**config.mk**
```make
export PLATFORM = asap7
export DESIGN_NAME = nibble_serial_adder
export DESIGN_NICKNAME = d
export VERILOG_FILES = /design/src/rtl/nibble_serial_pkg.sv /design/src/rtl/fa_4b.sv /design/src/rtl/nibble_serial_adder.sv
export SDC_FILE = /design/constraint.sdc
export NUM_CORES = 1
export LEC_CHECK = 0
export ABC_AREA = 1
export BUFFER_PORTS_ARGS = -buffer_cell BUFx4_ASAP7_75t_R
export CAP_MARGIN = 20
export CORE_MARGIN = 1.2
export CORE_UTILIZATION = 55
export CORNER = WC
export DETAILED_ROUTE_END_ITERATION = 7
export GPL_TIMING_DRIVEN = 1
export PLACE_DENSITY_LB_ADDON = 0.2
export SYNTH_ARGS = -nofsm -noshare
export SYNTH_HDL_FRONTEND = slang
export SYNTH_SLANG_ARGS = --single-unit
```
**constraint.sdc**
```tcl
# times in ps, capacitances in fF
create_clock -name clk -period 860 [get_ports clk]
set_input_delay 86 -clock clk [delete_from_list [all_inputs] [get_ports clk]]
set_output_delay 86 -clock clk [all_outputs]
set_load 1 [all_outputs]
```
**src/rtl/nibble_serial_pkg.sv**
```systemverilog
// Shared types and constants for the nibble-serial adder.
// The nibble width is fixed by the 4-bit adder datapath.
package nibble_serial_pkg;

  localparam int NIB_W = 4;

  typedef enum logic [1:0] {
    IDLE = 2'd0,
    RUN  = 2'd1,
    DONE = 2'd2
  } state_t;

endpackage

```
**src/rtl/fa_4b.sv**
```systemverilog
// 4-bit ripple-carry adder built from a chain of full-adder cells.
// It serves as the per-nibble datapath of the serial adder.
module fa_4b (
  input  logic [3:0] a,
  input  logic [3:0] b,
  input  logic       c_in,
  output logic [3:0] s,
  output logic       c_out
);

  logic [4:0] c;

  // Each bit's carry feeds the next cell, from bit 0 up to bit 3.
  always_comb begin
    c    = '0;
    s    = '0;
    c[0] = c_in;
    for (int i = 0; i < 4; i++) begin
      s[i]     = a[i] ^ b[i] ^ c[i];
      c[i + 1] = (a[i] & b[i]) | (c[i] & (a[i] ^ b[i]));
    end
    c_out = c[4];
  end

endmodule

```
**src/rtl/nibble_serial_adder.sv**
```systemverilog
// Multi-cycle WIDTH-bit adder that pushes one nibble per clock through a single
// 4-bit ripple adder, LSB nibble first, with valid/ready handshakes on both sides.
module nibble_serial_adder #(
  parameter int WIDTH = 16
) (
  input  logic             clk,
  input  logic             rst,
  input  logic             in_valid,
  output logic             in_ready,
  input  logic [WIDTH-1:0] a,
  input  logic [WIDTH-1:0] b,
  input  logic             c_in,
  output logic             out_valid,
  input  logic             out_ready,
  output logic [WIDTH-1:0] sum,
  output logic             c_out
);

  import nibble_serial_pkg::*;

  localparam int NIB   = WIDTH / NIB_W;
  localparam int CNT_W = (NIB > 1) ? $clog2(NIB) : 1;
  localparam logic [CNT_W-1:0] LAST = CNT_W'(NIB - 1);

  state_t           state;
  state_t           state_nxt;
  logic [WIDTH-1:0] a_sh;
  logic [WIDTH-1:0] b_sh;
  logic [WIDTH-1:0] sum_sh;
  logic [WIDTH-1:0] sum_full;
  logic [WIDTH-1:0] sum_q;
  logic             carry_q;
  logic             c_out_q;
  logic [CNT_W-1:0] cnt;
  logic [NIB_W-1:0] fa_s;
  logic             fa_co;

  fa_4b u_fa (
    .a    (a_sh[NIB_W-1:0]),
    .b    (b_sh[NIB_W-1:0]),
    .c_in (carry_q),
    .s    (fa_s),
    .c_out(fa_co)
  );

  // New nibble enters at the top while older nibbles move down; this form
  // also degenerates cleanly to just fa_s when there is a single nibble.
  assign sum_full = WIDTH'({fa_s, sum_sh} >> NIB_W);

  always_ff @(posedge clk or posedge rst) begin
    if (rst) begin
      state <= IDLE;
    end else begin
      state <= state_nxt;
    end
  end

  always_comb begin
    state_nxt = state;
    in_ready  = 1'b0;
    out_valid = 1'b0;
    case (state)
      IDLE: begin
        in_ready = 1'b1;
        if (in_valid) state_nxt = RUN;
      end
      RUN: begin
        if (cnt == LAST) state_nxt = DONE;
      end
      DONE: begin
        out_valid = 1'b1;
        if (out_ready) state_nxt = IDLE;
      end
      default: state_nxt = IDLE;
    endcase
  end

  // The visible result only updates on the final nibble, so sum/c_out stay
  // stable from one completed operation to the next.
  always_ff @(posedge clk or posedge rst) begin
    if (rst) begin
      a_sh    <= '0;
      b_sh    <= '0;
      sum_sh  <= '0;
      sum_q   <= '0;
      carry_q <= 1'b0;
      c_out_q <= 1'b0;
      cnt     <= '0;
    end else begin
      case (state)
        IDLE: begin
          if (in_valid) begin
            a_sh    <= a;
            b_sh    <= b;
            carry_q <= c_in;
            cnt     <= '0;
          end
        end
        RUN: begin
          a_sh    <= a_sh >> NIB_W;
          b_sh    <= b_sh >> NIB_W;
          sum_sh  <= sum_full;
          carry_q <= fa_co;
          cnt     <= cnt + 1'b1;
          if (cnt == LAST) begin
            sum_q   <= sum_full;
            c_out_q <= fa_co;
          end
        end
        default: ;
      endcase
    end
  end

  assign sum   = sum_q;
  assign c_out = c_out_q;

endmodule
```
* Word-level counts from Yosys, hierarchy flattened
Cells that the tools add are included.
Word-level totals: register bits 70, input port bits 37, output and inout bits 19, logic and storage cells 54
Cells by class: $add $sub $neg 1, eq/ne operators 6, muxes and demuxes 14, bitwise operators 20, reduce and logical (&&, ||, !) cells 5
Operator list (number):
- $pmux 16 s2 | 2
- $mux 16 | 2
- $and 1x1->1 | 8
- $mux 2 | 4
- $xor 1x1->1 | 8
- $ne 2x2->1 const B | 3
- $pmux 2 s3 | 1
- $eq 2x2->1 const B | 2
- $or 1x1->1 | 4
- $pmux 2 s2 | 1
- $reduce_and 2->1 | 2
- $mux 1 | 3
- $reduce_and 3->1 | 1
- $add 2x1->2 const B | 1
- $eq 2x1->1 const B | 1
- $logic_not 2->1 | 1
- $pmux 1 s2 | 1
- $reduce_bool 2->1 | 1

* Logic depth before layout (Yosys ltp)
Gate-level depths: netlist (run 1).
depth after elaboration 10, mapped depth 11

* By module
From an unflattened synthesis (run 1), not the netlist that was laid out.
Second synthesis, totals: cell total of the unflattened synthesis 400, area, all modules 56.337 um2
By module, submodules not included:
- nibble_serial_adder | instances 1, cells an instance 388, area an instance 54.937 um2
- fa_4b | instances 1, cells an instance 12, area an instance 1.400 um2

* Worst setup path after synthesis (run 1)
OpenSTA, ideal clock, no wires.
path kind register -> register, from reg b_sh[0], to reg sum_q[15], in the netlist sum[15], setup time 35.8 ps, arrival 439.9 ps, setup slack 384.3 ps, stages on the path, launching flop included 12, buffers on the path 0, path through DFFASRHQNx1 > INVx1 > FAx1 > INVx1 > FAx1 > INVx1 > FAx1 > INVx1 > FAx1 > INVx1 > NAND3x1 > NAND2x2
Between the ends: longest elaborated chain between the ends 8
RTL lines:
- from (decl) | RTL line nibble_serial_adder.sv:28 | logic [WIDTH-1:0] b_sh;
- from (signal assigned) | RTL line nibble_serial_adder.sv:101 | b_sh <= b_sh >> NIB_W;
- $xor 1x1->1 | RTL line fa_4b.sv:20 | c[i + 1] = (a[i] & b[i]) | (c[i] & (a[i] ^ b[i]));
- $and 1x1->1 | RTL line fa_4b.sv:20
- $or 1x1->1 (*) | RTL line fa_4b.sv:20
- $and 1x1->1 (*) | RTL line fa_4b.sv:20
- $or 1x1->1 (*) | RTL line fa_4b.sv:20
- $and 1x1->1 (*) | RTL line fa_4b.sv:20
- $or 1x1->1 (*) | RTL line fa_4b.sv:20
- $xor 1x1->1 (*) | RTL line fa_4b.sv:19 | s[i] = a[i] ^ b[i] ^ c[i];
- to (signal assigned) | RTL line nibble_serial_adder.sv:106 | sum_q <= sum_full;
- to (decl) | RTL line nibble_serial_adder.sv:31 | logic [WIDTH-1:0] sum_q;
Every way passes the cells marked *; elsewhere a longest branch is shown, timed or not. A chain may end at the register's enable or synchronous reset.

* Worst setup path in the final report (run 1)
from reg state[1], to out out_valid
Between the ends: longest elaborated chain between the ends 2
RTL lines:
- from (decl) | RTL line nibble_serial_adder.sv:25 | state_t state;
- from (signal assigned) | RTL line nibble_serial_adder.sv:54 | state <= state_nxt;
- $eq 2x2->1 | RTL line nibble_serial_adder.sv:62 | case (state)
- $mux 1 | RTL line nibble_serial_adder.sv:62
- to (decl) | RTL line nibble_serial_adder.sv:13 | output logic out_valid,
No other way between the ends.

==> impl_metrics.toml, run 1 <==
[power_and_ir_drop]
p_per_area_mw_per_mm2 = 6460
p_seq_frac = 0.317
p_int_uw = 240
p_leak_nw = 572
combPwrFrac = 0.582
p_total_uw = 449
p_sw_uw = 209
swShare = 0.465
p_clk_frac = 0.102
peakVddDrop_mv = 2.53

[logic_synthesis]
syn_inst = 420
syn-cell-area_sq_um = 59.4
syn_avg_cell_area_sq_um = 0.141
yosys_register_bits = 66
yosys_warnings = 1
ys_types = 25
ys_seq_area_frac = 0.422

[floorplan]
start_util = 0.576
rows = 37
die_area_sq_um = 164
die_h_microns = 12.8
coreArea_sq_um = 103
die-width_microns = 12.8
ios = 56

[clock_tree]
clock_sinks = 66
postCtsResizedCells = 0
clkLatencyLatePin_ps = 96
cts_made_buffers = 9
path_clk_slew_ps = 55
htree_levels = 3
postCtsHoldBufs = 0
cts_tree = "done"
cts_setup_buffers = 0
clockRootBuffer = "BUFx2"
cts_buffer_depth = 2

[drt]
m3_length_microns = 463
drc_errors = 0
wl_m2_microns = 336
m4_wirelength_microns = 69
drtPass1Iterations = 4
viasPerCell = 5.72
wl_per_cell_microns = 1.48
ant_nets = 0
drt-total-wl_microns = 906
drt_first_iter_violations = 86
vias = 3508

[sta]
worst_slew_pin_slew_ps = 260
rsz0062_at_grt = "no"
max_slew_margin = 0.187
skew_ps = 10.0
timing.final.crit_share = 0.737
timing.fmax_mhz = 1580
fin_ws_ps = 226
final-setup-viol-count = 0
holdWs_ps = 18.8
maxSlewViolCount = 0
finalCriticalPeriod_ps = 634
hold_violations = 0
tns_ps = 0

[global_routing]
grt_max_degree = 38
grt_pass1_vias = 3555
grt_util_all_layers = 0.0737
grt_pass1_wl_microns = 1600
grt-ovfl-total = 0

[critical_path]
crit_path_start_kind = "flip-flop"
cp-end-kind = "output pin"
crit_type = "reg -> out"
path_max_fanout = 22
worstPathRequired_ps = 774
crit_arrival_ps = 548

[final_layout]
drive_above_1_share = 0.221
num-fill-cells = 578
insertedDiodeCount = 0
finalNetCount = 575
stdcell_count = 613
syn2layout_area_growth_pct = 17.1

[run_status]
status = "complete, no violations"

[placement]
pre_cts_ws_ps = 281
place_congestion = 0.551
post-dp-hpwl_microns = 667
dp_cells = 597
portBuffers = 55

[min_path]
hp-class = "in -> reg"

[flow_run]
drv_cap = 0
==> path summary, 6_finish.rpt <==
| kind | from | to | slack, ps | depth (start not counted) |
|---|---|---|---|---|
| max in group asynchronous | rst | a_sh[14] | 623 | 3 |
| worst min-delay path | b[14] | b_sh[14] | 19 | 3 |
| worst max register to register | state[1] | b_sh[9] | 272 | 5 |
| min in group asynchronous | rst | sum[10] | 22 | 2 |
| worst min register to register | b_sh[15] | b_sh[15] | 87 | 1 |
| worst max-delay path | state[1] | out_valid | 226 | 3 |
==> power by group through the flow <==
stage          Combinational (mW)  Sequential, mW  Clock (mW)
5_1_grt                     0.277           0.144      0.0487
2_1_floorplan               0.240           0.140           0
3_3_place_gp                0.259           0.144           0
3_5_place_dp                0.262           0.145           0
4_1_cts                     0.263           0.142      0.0461
6_report                    0.261           0.142      0.0456
==> kinds of logic (layout without fill, tap and decap cells) <==
family | count (synthesis) | in the layout | synth area share
AO/OA/AOI/OAI | 76 | 76 | 0.148
adder cells (fa/ha/maj) | 4 | 4 | 0.0138
buffers and inverters | 124 | 178 | 0.120
flip-flops | 66 | 66 | 0.422
other | 1 | 66 | 0.000737
AND/OR/NAND/NOR | 149 | 149 | 0.297
==> through the flow <==
| stage | utilization | instance area, sq um |
|---|---|---|
| CTS | 0.675 | 69.5 |
| floorplan | - | 62.2 |
| finish | 0.675 | 69.5 |
| global route | 0.675 | 69.5 |
| detailed placement | 0.660 | 68.0 |
| global placement | 0.660 | 68.0 |
==> final cells by class <==
| cell class | count | area (sq um) | area share |
|---|---|---|---|
| Clock buffer | 13 | 1.28 | 0.0185 |
| Clock inverter | 3 | 0.248 | 0.00357 |
| Inverter | 101 | 4.65 | 0.0669 |
| Multi-Input combinational cell | 229 | 27.2 | 0.391 |
| Sequential cell | 66 | 25.0 | 0.360 |
| Tap cell | 74 | 2.16 | 0.0310 |
| Tie cell | 66 | 2.89 | 0.0415 |
| Timing Repair Buffer | 61 | 6.07 | 0.0873 |
==> cells in the final DEF (no fill, tap or decap), drive strengths merged <==
cell type | Yosys | final
NOR2 | 40 | 40
NAND2 | 65 | 65
AO22 | 1 | 1
AND2 | 2 | 2
OA21 | 1 | 1
AOI21 | 26 | 26
NAND3 | 42 | 42
BUF | 23 | 74
DFFASRHQN | 66 | 66
FA | 4 | 4
OAI22 | 8 | 8
INV | 101 | 104
OAI21 | 28 | 28
AO21 | 12 | 12
TIEHI | 1 | 66
==> metal layers <==
layer / GRT usage / vias up / share of wire
M1: - / 1419 / -
M2: 0.156 / 1908 / 0.37
M3: 0.151 / 148 / 0.51
M4: 0.0264 / 33 / 0.076
M5: 0.0271 / 0 / 0.041
M6: 0 / 0 / 0
M7: 0 / - / 0
==> critical path, cell delays in order, from the launching register on <==
cell and delay [ps]:
DFFASRHQNx1 174, BUFx2 152, NOR2x1 62, BUFx4 57
==> state kept, by name, summed over array words and instances, names as in the netlist <==
register,count
a_sh,16
c_out,1
cnt,2
state,2
sum_sh,12
sum,16
carry_q,1
b_sh,16
==> synth_stat cells <==
cell	n	share of area
INVx2	10	0.0098
BUFx4f	2	0.0039
AO21x1	12	0.018
NAND2x1	42	0.062
BUFx6f	5	0.012
OAI22x1	8	0.020
BUFx3	7	0.010
NAND2x2	23	0.056
NOR2x2	2	0.0049
BUFx2	6	0.0074
NOR2x1	38	0.056
BUFx12f	1	0.0044
AO22x2	1	0.0025
AND2x4	1	0.0025
BUFx4	2	0.0034
TIEHIx1	1	0.00074
FAx1	4	0.014
INVx3	2	0.0025
NAND3x1	42	0.11
DFFASRHQNx1	66	0.42
OA21x2	1	0.0017
INVx1	89	0.066
AND2x2	1	0.0015
OAI21x1	28	0.055
AOI21x1	26	0.051
No activity file was read; power rests on OpenSTA's default activity.
==> run 2: changes to the inputs <==
Settings changed: CORE_UTILIZATION 55 to 53.
Clock period 860 ps to 545 ps, I/O delays scaled along.
==> run 2 against run 1 <==
Against the previous run:
- via count increased by 3.2%
- design area increased by 1.8%
- critical path depth increased by 8
- power increased by 56%
- register-to-register slack got worse by 240 ps
- count of clock-buffer cells in the layout decreased by 4
- combinational power increased by 59%
- routed wire length increased by 0.99%
- clock skew increased by 0.90 ps
- hold slack got worse by 8.2 ps
- non-clock buffer count increased by 17
- sequential power increased by 56%
==> impl_metrics.toml, run 2 (synthesis results as in run 1) <==
[run_status]
status = "complete, no violations"

[clock_tree]
postCtsHoldBufs = 10
postCtsResizedCells = 0
clock_sinks = 66
htree_levels = 3
path_clk_slew_ps = 58
cts_tree = "done"
cts_setup_buffers = 0
clockRootBuffer = "BUFx2"
clkLatencyLatePin_ps = 101
cts_buffer_depth = 2
cts_made_buffers = 9

[final_layout]
insertedDiodeCount = 0
finalNetCount = 592
stdcell_count = 632
syn2layout_area_growth_pct = 19.2
drive_above_1_share = 0.245
mostFrequentLayoutCell = "INVx1"
layout_common_cells = "INVx1 (88), DFFASRHQNx1 (66), TIEHIx1 (66)"
utilization = 0.655

[critical_path]
path_cells = "INVx1, FAx1, INVx1, FAx1, INVx1, FAx1, INVx1, FAx1, INVx1, NAND3x1, NAND2x2"
crit_buf_inv = 5
cpPeakStageDelay_ps = 92
crit_slowest_cell = "DFFASRHQNx1"
worstPathRequired_ps = 618
path_common_cell = "INVx1"
path_max_fanout = 2
cp-end-kind = "flip-flop"
crit_type = "reg -> reg"
crit_path_start_kind = "flip-flop"
cp_top_family = "adder cells"
crit_arrival_ps = 582

[power_and_ir_drop]
p_per_area_mw_per_mm2 = 9930
p_clk_frac = 0.092
combPwrFrac = 0.591
p_int_uw = 367
p_seq_frac = 0.317
peakVddDrop_mv = 4.05
p_leak_nw = 589
swShare = 0.477
p_sw_uw = 335

[floorplan]
start_util = 0.549
ios = 56
die-width_microns = 13.0
rows = 38
die_h_microns = 13.0
die_area_sq_um = 169
coreArea_sq_um = 108

[sta]
final-setup-viol-count = 0
timing.final.crit_share = 0.935
rsz0062_at_grt = "no"
finalCriticalPeriod_ps = 510
fin_ws_ps = 35.4
worst_slew_pin_slew_ps = 229
skew_ps = 10.9
timing.fmax_mhz = 1960
tns_ps = 0
maxSlewViolCount = 0
hold_violations = 0
holdWs_ps = 10.6
max_slew_margin = 0.284

[global_routing]
grt_max_degree = 47
grt_util_m3 = 0.144
grt.busiest_layer = "M2"
grt_util_all_layers = 0.0728
grt_pass1_wl_microns = 1600
use_m2 = 0.158
use_m4 = 0.0269
grt_pass1_vias = 3649
grt-ovfl-total = 0

[placement]
portBuffers = 55
dp_cells = 603
place_congestion = 0.526
post-dp-hpwl_microns = 661
pre_cts_ws_ps = 37.7

[drt]
vias = 3619
wl_per_cell_microns = 1.45
drc_errors = 0
drt_first_iter_violations = 50
drt-total-wl_microns = 915
viasPerCell = 5.73
drtPass1Iterations = 3
ant_nets = 0

[min_path]
hp-class = "in -> async"

[flow_run]
drv_cap = 0
==> run 2: final cells by class <==
type / count / area (sq um)
Tie cell: 66 / 2.89
Sequential cell: 66 / 25.0
Clock inverter: 7 / 0.656
Multi-Input combinational cell: 229 / 27.2
Clock buffer: 9 / 0.656
Tap cell: 76 / 2.22
Fill cell: 617 / 37.3
Timing Repair Buffer: 78 / 7.45
Inverter: 101 / 4.65
==> run 2: power groups by stage <==
stage | clock network [mW] | registers (mW) | logic (mW)
final | 0.0649 | 0.222 | 0.415
after global routing | 0.0697 | 0.226 | 0.442
after CTS | 0.0660 | 0.223 | 0.420
after detailed placement | 0 | 0.226 | 0.417
after global placement | 0 | 0.225 | 0.415
after floorplan | 0 | 0.221 | 0.379
==> run 2: path summary, 6_finish.rpt <==
path	start	endpoint	slack (ps)	cells past startpoint
max	b_sh[0]	sum[15]	35	11
min	rst	a_sh[15]	11	2
max reg2reg	b_sh[0]	sum[15]	35	11
min reg2reg	a_sh[13]	a_sh[13]	86	1
max in group asynchronous	rst	sum_sh[12]	371	3
min in group clk	b[15]	b_sh[15]	11	4
==> run 2: layer usage <==
| layer | routed length, microns | share of wire |
|---|---|---|
| M2 | 346 | 0.38 |
| M3 | 450 | 0.49 |
| M4 | 77 | 0.084 |
| M5 | 41 | 0.045 |
| M6 | 0 | 0 |
| M7 | 0 | 0 |
==> run 2: per-stage QoR <==
stage,total power [mW],instance area (sq um)
floorplan,0.600,62.2
global placement,0.640,68.5
detailed placement,0.644,68.5
CTS,0.709,70.5
global route,0.738,70.7
finish,0.702,70.7
